File: config.mk
export PLATFORM = ihp-sg13g2
export DESIGN_NAME = game_controller
export DESIGN_NICKNAME = d
export VERILOG_FILES = /design/src/rtl/game_controller.sv
export SDC_FILE = /design/constraint.sdc
export NUM_CORES = 1
export LEC_CHECK = 0
export ABC_AREA = 1
export BUFFER_PORTS_ARGS = -buffer_cell sg13g2_buf_2
export CAP_MARGIN = 30
export CORE_ASPECT_RATIO = 0.6
export CORE_MARGIN = 25
export CORE_UTILIZATION = 35
export DETAILED_ROUTE_END_ITERATION = 7
export PLACE_DENSITY = 0.64
export SLEW_MARGIN = 25
export SYNTH_ARGS = -nofsm -noshare
export SYNTH_HDL_FRONTEND = slang
export SYNTH_SLANG_ARGS = --single-unit
export TNS_END_PERCENT = 30
File: constraint.sdc
create_clock -name clk -period 2.3 [get_ports clk]
set_input_delay 0.46 -clock clk [delete_from_list [all_inputs] [get_ports clk]]
set_output_delay 0.46 -clock clk [all_outputs]
set_load 0.02 [all_outputs]
File: src/rtl/game_controller.sv
`default_nettype none
// ============================================================================
//  Module      : game_controller
//  Description : Two-player tic-tac-toe referee. Alternates turns between
//                player 1 and player 2 with a valid/ready handshake, rejects
//                illegal moves, detects wins/draws, and optionally forfeits a
//                player who holds the turn too long.
//  Ports       : clk, rst_n (async active-low)
//                start                      - begin a new game (IDLE/DONE)
//                p1_valid/p1_row/p1_col     - player 1 move
//                p2_valid/p2_row/p2_col     - player 2 move
//                p1_ready/p2_ready          - move accepted this cycle
//                board[17:0]                - 2 bits per cell, cell=row*3+col
//                turn, move_count           - whose move, moves accepted
//                move_invalid               - one-cycle reject pulse
//                game_over, winner, timed_out - result while in DONE
//  Revision    : 1.0 - initial release
// ============================================================================
module game_controller #(
    parameter int TURN_TIMEOUT = 1000
) (
    input  logic        clk,
    input  logic        rst_n,
    input  logic        start,
    input  logic        p1_valid,
    input  logic [1:0]  p1_row,
    input  logic [1:0]  p1_col,
    input  logic        p2_valid,
    input  logic [1:0]  p2_row,
    input  logic [1:0]  p2_col,
    output logic        p1_ready,
    output logic        p2_ready,
    output logic [17:0] board,
    output logic        turn,
    output logic [3:0]  move_count,
    output logic        move_invalid,
    output logic        game_over,
    output logic [1:0]  winner,
    output logic        timed_out
);

    // Timer only needs to count up to TURN_TIMEOUT; a width of 1 keeps the
    // vector legal when the timeout is disabled.
    localparam int c_TW = (TURN_TIMEOUT < 2) ? 1 : $clog2(TURN_TIMEOUT + 1);
    localparam logic [c_TW-1:0] c_TMAX = c_TW'((TURN_TIMEOUT == 0) ? 0 : TURN_TIMEOUT - 1);

    typedef enum logic [2:0] {
        S_IDLE    = 3'd0,
        S_WAIT_P1 = 3'd1,
        S_WAIT_P2 = 3'd2,
        S_CHECK   = 3'd3,
        S_DONE    = 3'd4
    } state_t;

    state_t          r_state;
    logic [17:0]     r_board;
    logic            r_turn;
    logic [3:0]      r_move_count;
    logic            r_move_invalid;
    logic [1:0]      r_winner;
    logic            r_timed_out;
    logic [c_TW-1:0] r_timer;

    logic            w_hs;
    logic [1:0]      w_row;
    logic [1:0]      w_col;
    logic [3:0]      w_idx;
    logic            w_occupied;
    logic            w_legal;
    logic [1:0]      w_mover_code;
    logic [8:0]      w_own;
    logic            w_win;
    logic            w_timeout;

    // Only the player whose WAIT state is active can handshake; the other
    // player's valid is simply not looked at.
    assign w_hs  = ((r_state == S_WAIT_P1) && p1_valid) ||
                   ((r_state == S_WAIT_P2) && p2_valid);
    assign w_row = (r_state == S_WAIT_P2) ? p2_row : p1_row;
    assign w_col = (r_state == S_WAIT_P2) ? p2_col : p1_col;
    assign w_idx = ({2'b00, w_row} * 4'd3) + {2'b00, w_col};

    assign w_mover_code = r_turn ? 2'b10 : 2'b01;

    always_comb begin
        w_occupied = 1'b0;
        w_own      = '0;
        for (int i = 0; i < 9; i++) begin
            if ((w_idx == 4'(i)) && (r_board[2*i +: 2] != 2'b00))
                w_occupied = 1'b1;
            w_own[i] = (r_board[2*i +: 2] == w_mover_code);
        end
    end

    // Row/column value 3 is off-board; w_idx may alias a real cell then,
    // so the range test must gate the occupancy result.
    assign w_legal = w_hs && (w_row != 2'd3) && (w_col != 2'd3) && !w_occupied;

    assign w_win = (w_own[0] & w_own[1] & w_own[2]) |
                   (w_own[3] & w_own[4] & w_own[5]) |
                   (w_own[6] & w_own[7] & w_own[8]) |
                   (w_own[0] & w_own[3] & w_own[6]) |
                   (w_own[1] & w_own[4] & w_own[7]) |
                   (w_own[2] & w_own[5] & w_own[8]) |
                   (w_own[0] & w_own[4] & w_own[8]) |
                   (w_own[2] & w_own[4] & w_own[6]);

    // Fires on the edge where the timer would step onto TURN_TIMEOUT.
    assign w_timeout = (TURN_TIMEOUT != 0) && (r_timer == c_TMAX);

    always_ff @(posedge clk or negedge rst_n) begin
        if (!rst_n) begin
            r_state        <= S_IDLE;
            r_board        <= '0;
            r_turn         <= 1'b0;
            r_move_count   <= '0;
            r_move_invalid <= 1'b0;
            r_winner       <= 2'b00;
            r_timed_out    <= 1'b0;
            r_timer        <= '0;
        end else begin
            r_move_invalid <= 1'b0;
            case (r_state)
                S_IDLE, S_DONE: begin
                    if (start) begin
                        r_state      <= S_WAIT_P1;
                        r_board      <= '0;
                        r_turn       <= 1'b0;
                        r_move_count <= '0;
                        r_winner     <= 2'b00;
                        r_timed_out  <= 1'b0;
                        r_timer      <= '0;
                    end
                end
                S_WAIT_P1, S_WAIT_P2: begin
                    // A legal move wins over a timeout landing on the same edge.
                    if (w_legal) begin
                        for (int i = 0; i < 9; i++) begin
                            if (w_idx == 4'(i))
                                r_board[2*i +: 2] <= w_mover_code;
                        end
                        r_move_count <= r_move_count + 4'd1;
                        r_state      <= S_CHECK;
                    end else begin
                        if (w_hs)
                            r_move_invalid <= 1'b1;
                        if (w_timeout) begin
                            r_state     <= S_DONE;
                            r_winner    <= r_turn ? 2'b01 : 2'b10;
                            r_timed_out <= 1'b1;
                        end else if (TURN_TIMEOUT != 0) begin
                            r_timer <= r_timer + 1'b1;
                        end
                    end
                end
                S_CHECK: begin
                    // Win is tested before the full-board draw so a winning
                    // ninth move is credited to the mover.
                    if (w_win) begin
                        r_state  <= S_DONE;
                        r_winner <= w_mover_code;
                    end else if (r_move_count == 4'd9) begin
                        r_state  <= S_DONE;
                        r_winner <= 2'b11;
                    end else begin
                        r_turn  <= ~r_turn;
                        r_state <= r_turn ? S_WAIT_P1 : S_WAIT_P2;
                        r_timer <= '0;
                    end
                end
                default: r_state <= S_IDLE;
            endcase
        end
    end

    assign p1_ready     = (r_state == S_WAIT_P1);
    assign p2_ready     = (r_state == S_WAIT_P2);
    assign board        = r_board;
    assign turn         = r_turn;
    assign move_count   = r_move_count;
    assign move_invalid = r_move_invalid;
    assign game_over    = (r_state == S_DONE);
    assign winner       = r_winner;
    assign timed_out    = r_timed_out;

endmodule
`default_nettype wire

Word level (Yosys, flattened, before mapping) --
Index checks and enable logic that the tools add are counted. Widths: inputs -> output; s select.
Operators by class: equal/unequal tests 43, $add $sub $neg 3, mux-type cells 57, $mul 1, bitwise operators 24, reductions and logical operators 47
Operators by type and width (number):
- $mux 10 | 5
- $reduce_and 4->1 | 11
- $mux 2 | 19
- $mux 18 | 2
- $ne 2x2->1 const B | 18
- $pmux 18 s2 | 1
- $pmux 10 s3 | 1
- $reduce_bool 2->1 | 11
- $eq 2x2->1 | 9
- $mux 1 | 17
- $and 1x1->1 | 16
- $eq 4x3->1 const B | 4
- $mux 3 | 5
- $logic_and 1x1->1 | 14
- $add 10x1->10 const B | 1
- $eq 10x10->1 const B | 1
- $pmux 3 s3 | 1
- $eq 4x2->1 const B | 2
- $eq 4x4->1 const B | 2
- $mux 4 | 2
- $pmux 4 s2 | 1
- $or 1x1->1 | 7
- $eq 3x2->1 const B | 2
- $ne 3x3->1 const B | 2
- 19 further kinds | 21
Storage, ports and cells: output and inout bits 30, register bits 40, input port bits 13, logic and storage cells 191

Longest topological paths before layout --
Gate-level depths: netlist of run 1.
depth in word-level cells 19, depth in mapped cells 19, depth with buffers taken out 18

Worst setup path after synthesis of run 1 --
Ideal clock, no wire load.
path kind reg-to-reg, start point register r_state[1], end point register r_board[13] (netlist: board[13]), clock period less this slack 1.716 ns, required time 2.179 ns, library setup time 0.121 ns, cell stages (with the launch flop) 19, data arrival time 1.595 ns, path buffers 2, slack 0.584 ns, cell sequence dfrbpq_1 > inv_1 > nor3_2 > nand2_1 > nand2_1 > nand2_1 > nand3_1 > nand2_1 > nand2_1 > nand2_1 > nand2b_1 > nor3_1 > nor2b_1 > nand2_2 > nand2_2 > buf_8 > buf_8 > nand4_1 > nand2_1
On the way: longest elaborated chain between the ends 19, elaborated cells on any way between the ends 52, classes of those cells add/sub: 1; mul: 1; eq/ne: 16; mux: 12; reduce/logical: 22
RTL lines:
- from (decl) | RTL line 55 | state_t r_state;
- from (signal assigned) | RTL line 167 | r_state <= r_turn ? S_WAIT_P1 : S_WAIT_P2;
- $eq 3x2->1 *
- net p2_ready | RTL line 32 | output logic p2_ready,
- $mux 2 | RTL line 79 | assign w_row = (r_state == S_WAIT_P2) ? p2_row : p1_row;
- $mul 2x2->4 | RTL line 81 | assign w_idx = ({2'b00, w_row} * 4'd3) + {2'b00, w_col};
- $add 4x2->4 | RTL line 81
- $logic_not 4->1 | RTL line 89 | if ((w_idx == 4'(i)) && (r_board[2*i +: 2] != 2'b00))
- $logic_and 1x1->1 | RTL line 89
- $mux 1 (9 in a row) | RTL line 89
- $logic_not 1->1 | RTL line 97 | assign w_legal = w_hs && (w_row != 2'd3) && (w_col != 2'd3) && !w_occupied;
- $logic_and 1x1->1 | RTL line 97
- $ne 2x2->1 (no line)
- $reduce_and 4->1 (no line)
- to (signal, indexed assignment) | RTL line 140 | r_board[2*i +: 2] <= w_mover_code;
- to (decl) | RTL line 56 | logic [17:0] r_board;
The timed path passes the listed nets; every way through them passes the cells marked *. A chain may end at the register's enable or synchronous reset.

Worst setup path in the final report of run 1 --
start point register r_state[2], end point register r_board[4] (netlist: board[4])
On the way: longest elaborated chain between the ends 19, elaborated cells on any way between the ends 52, classes of those cells add/sub: 1; mul: 1; eq/ne: 16; mux: 12; reduce/logical: 22
RTL lines (RTL line):
- $eq 3x2->1
- $mux 2 | 79
- $mul 2x2->4 | 81
- $add 4x2->4 | 81
- $logic_not 4->1 | 89
- $logic_and 1x1->1 | 89
- $mux 1 (9 in a row) | 89
- $logic_not 1->1 | 97
- $logic_and 1x1->1 | 97
- $ne 2x2->1 (no line)
- $reduce_and 4->1 (no line)
Parallel ways exist; a longest one is shown, timed or not.

==> impl_results.md, run 1 <==
* Final setup fails at 0
* Register-to-Register Path Depth at 20
* Vias/cell at 6.05
* Largest net degree at the start of global routing at 9
* Clock Skew at 0.00420 ns
* Syn-to-layout area delta at 14.5%
* Worst-Skew Late Latency at 0.17 ns
* Critical path endpoint category: flip-flop
* Synth Warn # at 1
* # clock sinks at 40
* Worst setup endpoint: board[4]
* Antenna violations before repair at 0
* Share of the synthesized area in the top cell type at 41.2%
* CTS tree: done
* Layout Cells excl Fill at 442
* CTS root buffer: buf_8
* Syn avg cell area at 12.7 um^2
* TritonCTS Buffers at 9
* Max-fanout violation count at 0
* Metal2 WL at 4510 um
* Syn Inst Count at 375
* FF-to-FF End: board[4]
* # diodes at 0
* Register-to-Register Setup Slack at 0.23 ns
* Total grt overflow at 0
* Status: completed
* Crit path launch type: flip-flop
* GRT Resource Usage Total at 5.38%
* Unique masters post-synth at 27
* Final worst path period share at 89.8%
* Fin crit period at 2.07 ns
* Antenna Nets Post-Route at 0
* Area leader, netlist: dfrbpq_1
* Static Leak at 492 nW
* Required time of the critical path at 2.36 ns
* Fmax at 484 MHz
* Die width at 200 um
* #FFs+latches synth at 40
* Gpl congestion at 0.536
* Pre-CTS WS at 0.196 ns
* Die Y at 140 um
* CP max FO at 8
* Synth Flop Type: dfrbpq_1
* Detailed-route via count at 2672
* FP Rows at 23
* Least-Margin Pin Slew at 0.310 ns
* Reg area at 0.00196 mm^2
* DR WL Metal3 at 6350 um
* Critical path type: reg -> reg
* Share of layout cells above drive strength 1 at 14.7%
* Critical path origin: r_state[2]
* Core footprint at 0.0130 mm^2
* PwrDens at 665 mW/mm^2
* Die Area at 0.0281 mm^2
* Netlist Area Pre-Place at 0.00476 mm^2
* H-tree Lvls at 3
* Metal4 Routed Length at 105 um
* Reg clk slew, reported paths at 0.03 ns
* First-pass GRT wire length at 17200 um
* Nets at 457
* Initial Util at 36.5%
* Crit path DAT at 2.12 ns
* Worst R2R Start: r_state[2]
* DR top layer: Metal5
* HPWL after detailed placement at 8930 um
* Vias in the first global route at 2812
* DR pass1 iterations at 4
* Routed wire per std cell at 24.9 um
* Max clock buf depth at 2
* VDD IR-drop max at 7070 uV
* MaxCap Viol Count at 0
* Final count of pins violating max slew at 0
* DRC at 0
* Hold crit path type: reg -> reg
* Sequential share of the synthesized area at 41.2%
* Post-Synthesis Net Count at 388
* Final Worst Setup Slack at 0.235 ns
* Synth top cells by count: nand2_1, dfrbpq_1, inv_1, nand3_1, nand4_1
* Top post-synthesis cells by area: dfrbpq_1, nand2_1, nand4_1
* Total placed cells including tap cells at 431
* Area of the multi-input gates at 0.00248 mm^2
* Slew headroom at 87.6%
* Final wirelength at 11000 um
* Most common cell in the netlist: nand2_1
* Count of final hold-check violations at 0
* Filler cells at 843
* Initial DRC count at 97
* Port bufs at 42
* I/O pin count at 43
* Tapcell Cnt at 0
-- power breakdown --
group / total (mW) / internal, mW / switching (mW)
clock: 0.472 / 0.287 / 0.185
combinational: 1.70 / 0.556 / 1.15
sequential: 1.45 / 1.30 / 0.150
total: 3.62 / 2.14 / 1.48
-- layout make-up --
class                      count  area share (%)
sequential                    40            36.0
inverter                      36            3.67
timing repair buffer          69            10.9
multi-input combinational    288            45.5
clock buffer                   9            3.90
-- worst max-delay path, stage by stage, from the launching register on --
cell and delay (ns):
dfrbpq_1 0.24, nor2_2 0.12, nand2_2 0.13, nand2b_1 0.07
nand2_1 0.15, nand2_1 0.08, nand2_1 0.06, nand2_1 0.05
nand2_1 0.09, nand2_1 0.06, nand2_1 0.05, nand2b_1 0.06
nor3_1 0.04, nor2b_1 0.10, nand2_2 0.12, nand2_2 0.13
buf_8 0.11, buf_1 0.10, nand3_1 0.10, nand2_1 0.06
nand2_1 0.04
-- metrics by stage --
| step | hold WS [ns] | instance area, um^2 | TNS, ns | total power [mW] | utilization, % |
|---|---|---|---|---|---|
| after floorplan | 0.267 | 4760 | 0 | 2.60 | - |
| after global placement | 0.279 | 5210 | 0 | 3.11 | 40.0 |
| after detailed placement | 0.281 | 5210 | 0 | 3.13 | 40.0 |
| after CTS | 0.290 | 5430 | 0 | 3.62 | 41.7 |
| after global routing | 0.312 | 5450 | -0.00290 | 3.90 | 41.8 |
| final | 0.286 | 5450 | 0 | 3.62 | 41.8 |
-- worst min path at each step --
stage,start,slack (ns),depth (start not counted),endpoint
after global routing,r_timer[5],0.31,2,r_timer[5]
after detailed placement,r_timer[5],0.28,2,r_timer[5]
after CTS,r_timer[5],0.29,2,r_timer[5]
after floorplan,r_timer[5],0.27,2,r_timer[5]
after global placement,r_timer[7],0.28,2,r_timer[7]
final,r_timer[5],0.29,2,r_timer[5]
-- sequential cells by signal, indices dropped and copies added (netlist names) --
register	flops
r_state	3
r_timer	10
timed_out	1
move_invalid	1
board	18
turn	1
winner	2
move_count	4
-- placed cells by master (no fill, tap or decap), drive strengths merged, types with 2 or more instances in the layout --
master / n
dfrbpq: 40
nand4: 29
or2: 4
nand3: 34
nand2: 117
nand3b: 2
xnor2: 2
a21oi: 28
a22oi: 2
nand2b: 10
o21ai: 15
nor3: 9
nor2b: 6
nor2: 27
inv: 36
buf: 78
-- layer usage --
metal / up-vias / global-route usage, %
Metal5: - / 0
Metal1: 1419 / -
Metal3: 26 / 11.3
Metal4: 4 / 0
Metal2: 1223 / 9.94
-- what timing repair did --
action / 4_1_cts / 5_1_grt
setup endpoints to repair: 0 / 17
setup buffers: 0 / 2
hold buffers: 0 / 0
gates resized for setup: 0 / 1
-- cell families after synthesis --
logic type                after synthesis  share of synthesized area (%)
and+or+nand+nor                       240                           42.5
buffers and inverters                  47                           6.75
AOI/OAI and AO/OA                      46                           8.93
DFF                                    40                           41.2
xor gates and xnor gates                2                          0.610
Power figures use the tool's default switching activity.
==> inputs of run 2 (changes only) <==
BUFFER_PORTS_ARGS = default   (was -buffer_cell sg13g2_buf_2)
DONT_BUFFER_PORTS = 1   (was default)
HOLD_SLACK_MARGIN = 0.06   (was default)
PLACE_DENSITY = 0.61   (was 0.64)
==> run 2 against run 1 <==
Compared with the run above: total power down 4.8%; sequential share of layout area grew 3.1 points; non-clock buffer count shrank 47; final cell count is 11% lower; core utilization fell by 3.4 points; worst setup slack lost 0.031 ns; critical path depth down 1; first-iteration DRC count up 40%; count of clock-buffer cells in the layout stayed put; largest cell class unchanged; largest power group is now sequential cells; highest routed layer is now Metal4.
==> impl_results.md, run 2 (same netlist as run 1, synthesis figures left out) <==
* Vias/cell at 6.28
* Die Area at 0.0281 mm^2
* FP Rows at 23
* Final worst path period share at 91.2%
* Most common cell after layout, fill and taps aside: nand2_1
* H-tree Lvls at 3
* Register-to-Register Path Depth at 19
* Sw Ratio at 41.7%
* Required time of the critical path at 2.35 ns
* I/O pin count at 43
* Routed wire per std cell at 27.0 um
* Critical path type: reg -> reg
* Antenna violations before repair at 0
* Slew headroom at 84.9%
* Final count of pins violating max slew at 0
* TritonCTS Buffers at 9
* MaxCap Viol Count at 0
* DR pass1 iterations at 4
* VDD IR-drop max at 5910 uV
* Tapcell Cnt at 0
* Dpl cell area at 0.00478 mm^2
* Initial Util at 36.5%
* Crit path DAT at 2.15 ns
* Reg clk slew, reported paths at 0.03 ns
* Hold crit path type: reg -> reg
* Static Leak at 517 nW
* Largest net degree at the start of global routing at 41
* Pint at 2.01 mW
* Register-to-Register Setup Slack at 0.20 ns
* CTS tree: done
* Antenna Nets Post-Route at 0
* Total grt overflow at 0
* Final setup fails at 0
* Final wirelength at 10700 um
* Port bufs at 0
* DRC at 0
* Syn-to-layout area delta at 5.30%
* Critical path endpoint category: flip-flop
* First-pass GRT wire length at 16400 um
* Worst R2R Start: r_state[2]
* RSZ-0062 raised after global routing: no
* Max reg flops at 18
* Die Y at 140 um
* Worst-Skew Late Latency at 0.17 ns
* Fin crit period at 2.10 ns
* Post-CTS Resized at 0
* Setup tns final at 0 ns
* Sequential share of power at 45.6%
* Status: completed
* Initial DRC count at 136
* Final Cell Area at 0.00501 mm^2
* Max clock buf depth at 2
* # diodes at 0
* Clock Skew at 0.00240 ns
* Nets at 410
* Share of layout cells above drive strength 1 at 5.32%
* # clock sinks at 40
* HPWL after detailed placement at 8600 um
* Core footprint at 0.0130 mm^2
* Clock power frac at 13.5%
* Detailed-route via count at 2482
* CP max FO at 8
* Combinational power share at 40.9%
* GRT Resource Usage Total at 5.30%
* PwrDens at 689 mW/mm^2
* CTS root buffer: buf_8
* Max-fanout violation count at 0
* Hold Crit Depth at 2
* Post-layout util at 38.5%
* Least-Margin Pin Slew at 0.378 ns
* FF-to-FF End: board[7]
* Hold worst-path end: r_timer[5]
* Die width at 200 um
* Vias in the first global route at 2556
* Net switching power at 1.44 mW
* Crit path launch type: flip-flop
* Min-Delay Startpoint: r_timer[5]
* Gpl congestion at 0.522
* Count of final hold-check violations at 0
* Fmax at 477 MHz
* Highest-count cells in the layout ignoring fill and taps: nand2_1, dfrbpq_1, inv_1, nand3_1, nand4_1
==> run 2: cell types whose count changed in the layout (fill, tap and decap cells not counted), sizes merged <==
cell,change
buf,-47
==> run 2: power by group through the flow <==
stage | sequential, mW | combinational [mW] | clock (mW)
after global placement | 1.59 | 1.35 | 0
after detailed placement | 1.59 | 1.38 | 0
final | 1.57 | 1.41 | 0.467
after CTS | 1.59 | 1.39 | 0.477
after global routing | 1.61 | 1.59 | 0.506
after floorplan | 1.51 | 1.08 | 0
==> run 2: per-layer routing <==
layer	vias to the layer above	track usage [%]	routed length (um)
Metal1	1322	-	-
Metal2	1129	10.0	4290
Metal3	31	11.0	6270
Metal4	0	0	117
Metal5	-	0	0
==> run 2: critical path, cell delays in order, from the launching register on <==
cell and delay, ns:
dfrbpq_1 0.24, nor2_2 0.13, nand2_2 0.12, nand2_1 0.06, nand2_1 0.16, nand2_1 0.08, nand2_1 0.06, nand2_1 0.05
nand2_1 0.10, nand2_1 0.07, nand2_1 0.05, nand2b_1 0.06, nor3_1 0.04, nor2b_1 0.11, nand2_2 0.12, nand2_2 0.11
buf_1 0.17, nand3_1 0.14, nand2_1 0.06, nand2_1 0.05
==> run 2: repair_timing <==
item                       4_1_cts  5_1_grt
setup buffers                    0        2
setup endpoints to repair        0       18
hold buffers                     0        0
==> run 2: metrics by stage <==
stage / cells / hold WS, ns / power [mW] / worst slack, ns
6_report: 395 / 0.285 / 3.45 / 0.204
5_1_grt: 395 / 0.314 / 3.70 / 0.0209
4_1_cts: 393 / 0.289 / 3.45 / 0.193
3_3_place_gp: 384 / 0.278 / 2.94 / 0.321
2_1_floorplan: 375 / 0.267 / 2.60 / 0.584
3_5_place_dp: 384 / 0.281 / 2.97 / 0.216
==> run 2: worst max-delay path by stage <==
stage | start | depth (start not counted) | end
final | r_state[2] | 19 | board[7]
after global routing | r_state[2] | 19 | board[7]
after CTS | r_state[2] | 15 | board[7]
after detailed placement | r_state[2] | 15 | board[6]
after global placement | r_state[2] | 14 | board[6]
after floorplan | r_state[1] | 18 | board[13]
==> run 2: area by class of cell <==
| class | count | area (um^2) |
|---|---|---|
| clock buffers | 9 | 212 |
| fillers | 832 | 8010 |
| inverters | 36 | 200 |
| multi-input cells | 288 | 2470 |
| flip-flops and latches | 40 | 1960 |
| repair buffers | 22 | 161 |
==> inputs of run 3 (changes only) <==
clock period = 2.4 ns   (was 2.3 ns; I/O delays follow)
==> run 3 against run 2 <==
Compared with the run above: routed wire length increased by 4.0%; design area increased by 0.14%; core utilization increased by 0.056 points; count of clock-buffer cells in the layout unchanged; largest power group unchanged; combinational power about the same.
==> impl_results.md, run 3 (same netlist as run 1, synthesis figures left out) <==
* Port bufs at 0
* Reg area at 0.00196 mm^2
* Total power at 3.35 mW
* Die width at 200 um
* Fin crit period at 2.10 ns
* Antenna violations before repair at 0
* Fin Hold WS at 0.293 ns
* Required time of the critical path at 2.46 ns
* Reg clk slew, reported paths at 0.03 ns
* Slowest-stage cell, CP: dfrbpq_1
* Total placed cells including tap cells at 386
* Critical path type: reg -> reg
* Static Leak at 511 nW
* Initial DRC count at 144
* Final setup fails at 0
* Core footprint at 0.0130 mm^2
* Max clock buf depth at 2
* Hold crit path type: reg -> reg
* Critical path origin: r_state[2]
* Die Area at 0.0281 mm^2
* Critical path endpoint category: flip-flop
* Total grt overflow at 0
* Gpl congestion at 0.522
* H-tree Lvls at 3
* Largest net degree at the start of global routing at 41
* Syn-to-layout area delta at 5.46%
* Nets at 411
* Crit path DAT at 2.16 ns
* Filler cells at 872
* HPWL after detailed placement at 8730 um
* Hold Crit Depth at 2
* Count of final hold-check violations at 0
* CTS root buffer: buf_8
* Most common cell after layout, fill and taps aside: nand2_1
* Final worst path period share at 87.5%
* MaxCap Viol Count at 0
* Routed wire per std cell at 28.0 um
* Worst R2R Start: r_state[2]
* Max reg flops at 18
* I/O pin count at 43
* Vias in the first global route at 2628
* TritonCTS Buffers at 9
* Layout Cells excl Fill at 396
* Status: completed
* Worst-Skew Late Latency at 0.18 ns
* Setup tns final at 0 ns
* RSZ-0062 raised after global routing: no
* Slew headroom at 86.7%
* Final count of pins violating max slew at 0
* # clock sinks at 40
* Fmax at 476 MHz
* Final wirelength at 11100 um
* Crit path launch type: flip-flop
* CP most frequent cell: nand2_1
* Clock Skew at 0.00719 ns
* CP peak stage delay at 0.23 ns
* Min-Delay Startpoint: r_timer[7]
* Area of the multi-input gates at 0.00247 mm^2
* Least-Margin Pin Slew at 0.333 ns
* FP Rows at 23
* Initial Util at 36.5%
* Antenna Nets Post-Route at 0
* Highest-count cells in the layout ignoring fill and taps: nand2_1, dfrbpq_1, inv_1, nand3_1, nand4_1
* PwrDens at 667 mW/mm^2
* # diodes at 0
* Cell breakdown of the critical path: nor2_2 -> nand2_2 -> nand2_1 -> nand2_1 -> nand2_1 -> nand2_1 -> nand2_1 -> nand2_1 -> nand2_1 -> nand2_1 -> nand2b_1 -> nor3_1 -> nor2b_1 -> nand2_2 -> nand2_2 -> buf_1 -> nand3_1 -> nand2_1 -> nand2_1
* GRT Resource Usage Total at 5.44%
* Die Y at 140 um
* CTS hold repair buffers at 0
* CTS tree: done
* Share of layout cells above drive strength 1 at 5.30%
* DR pass1 iterations at 4
* First-pass GRT wire length at 16900 um
* Register-to-Register Path Depth at 19
* Tapcell Cnt at 0
* Vias/cell at 6.52
* VDD IR-drop max at 14400 uV
* Max-fanout violation count at 0
* Detailed-route via count at 2582
* CP max FO at 8
* DRC at 0
[run 3: repair_timing]
action,in CTS,in global routing
setup endpoints to repair,0,3
setup buffers,0,1
resized for setup,0,0
[run 3: worst max-delay path: cells and delay by family (launching register included)]
family	cells	cell delay [ns]
buf+inv	1	0.18
flops	1	0.23
simple gates	18	1.57
[run 3: power breakdown]
part	switching (mW)	internal, mW	total [mW]
logic	0.965	0.417	1.38
clock network	0.186	0.275	0.462
registers	0.259	1.24	1.50
total	1.41	1.93	3.35
[run 3: worst paths after layout]
kind                                 endpoint  slack [ns]
worst min register to register     r_timer[7]        0.29
worst max register to register       board[3]        0.30
worst max-delay path                 board[3]        0.30
max in group asynchronous       move_count[2]        1.95
worst min-delay path               r_timer[7]        0.29
min in group asynchronous            board[0]        0.40
[run 3: layout make-up]
class / count / share of cell area (%)
clock buffers: 9 / 4.23
repair buffers: 23 / 3.36
flip-flops and latches: 40 / 39.1
inverters: 36 / 3.98
multi-input cells: 288 / 49.3
[run 3: metal layers]
metal,wire length (um),track usage [%]
Metal5,40,0
Metal4,243,0
Metal2,4460,10.3
Metal3,6360,11.2
[run 3: through the flow]
stage	utilization, %	setup WS [ns]	instance area (um^2)
detailed placement	36.8	0.270	4790
global route	38.5	0.0126	5020
floorplan	-	0.679	4760
global placement	36.8	0.386	4790
finish	38.5	0.299	5020
CTS	38.4	0.258	5010
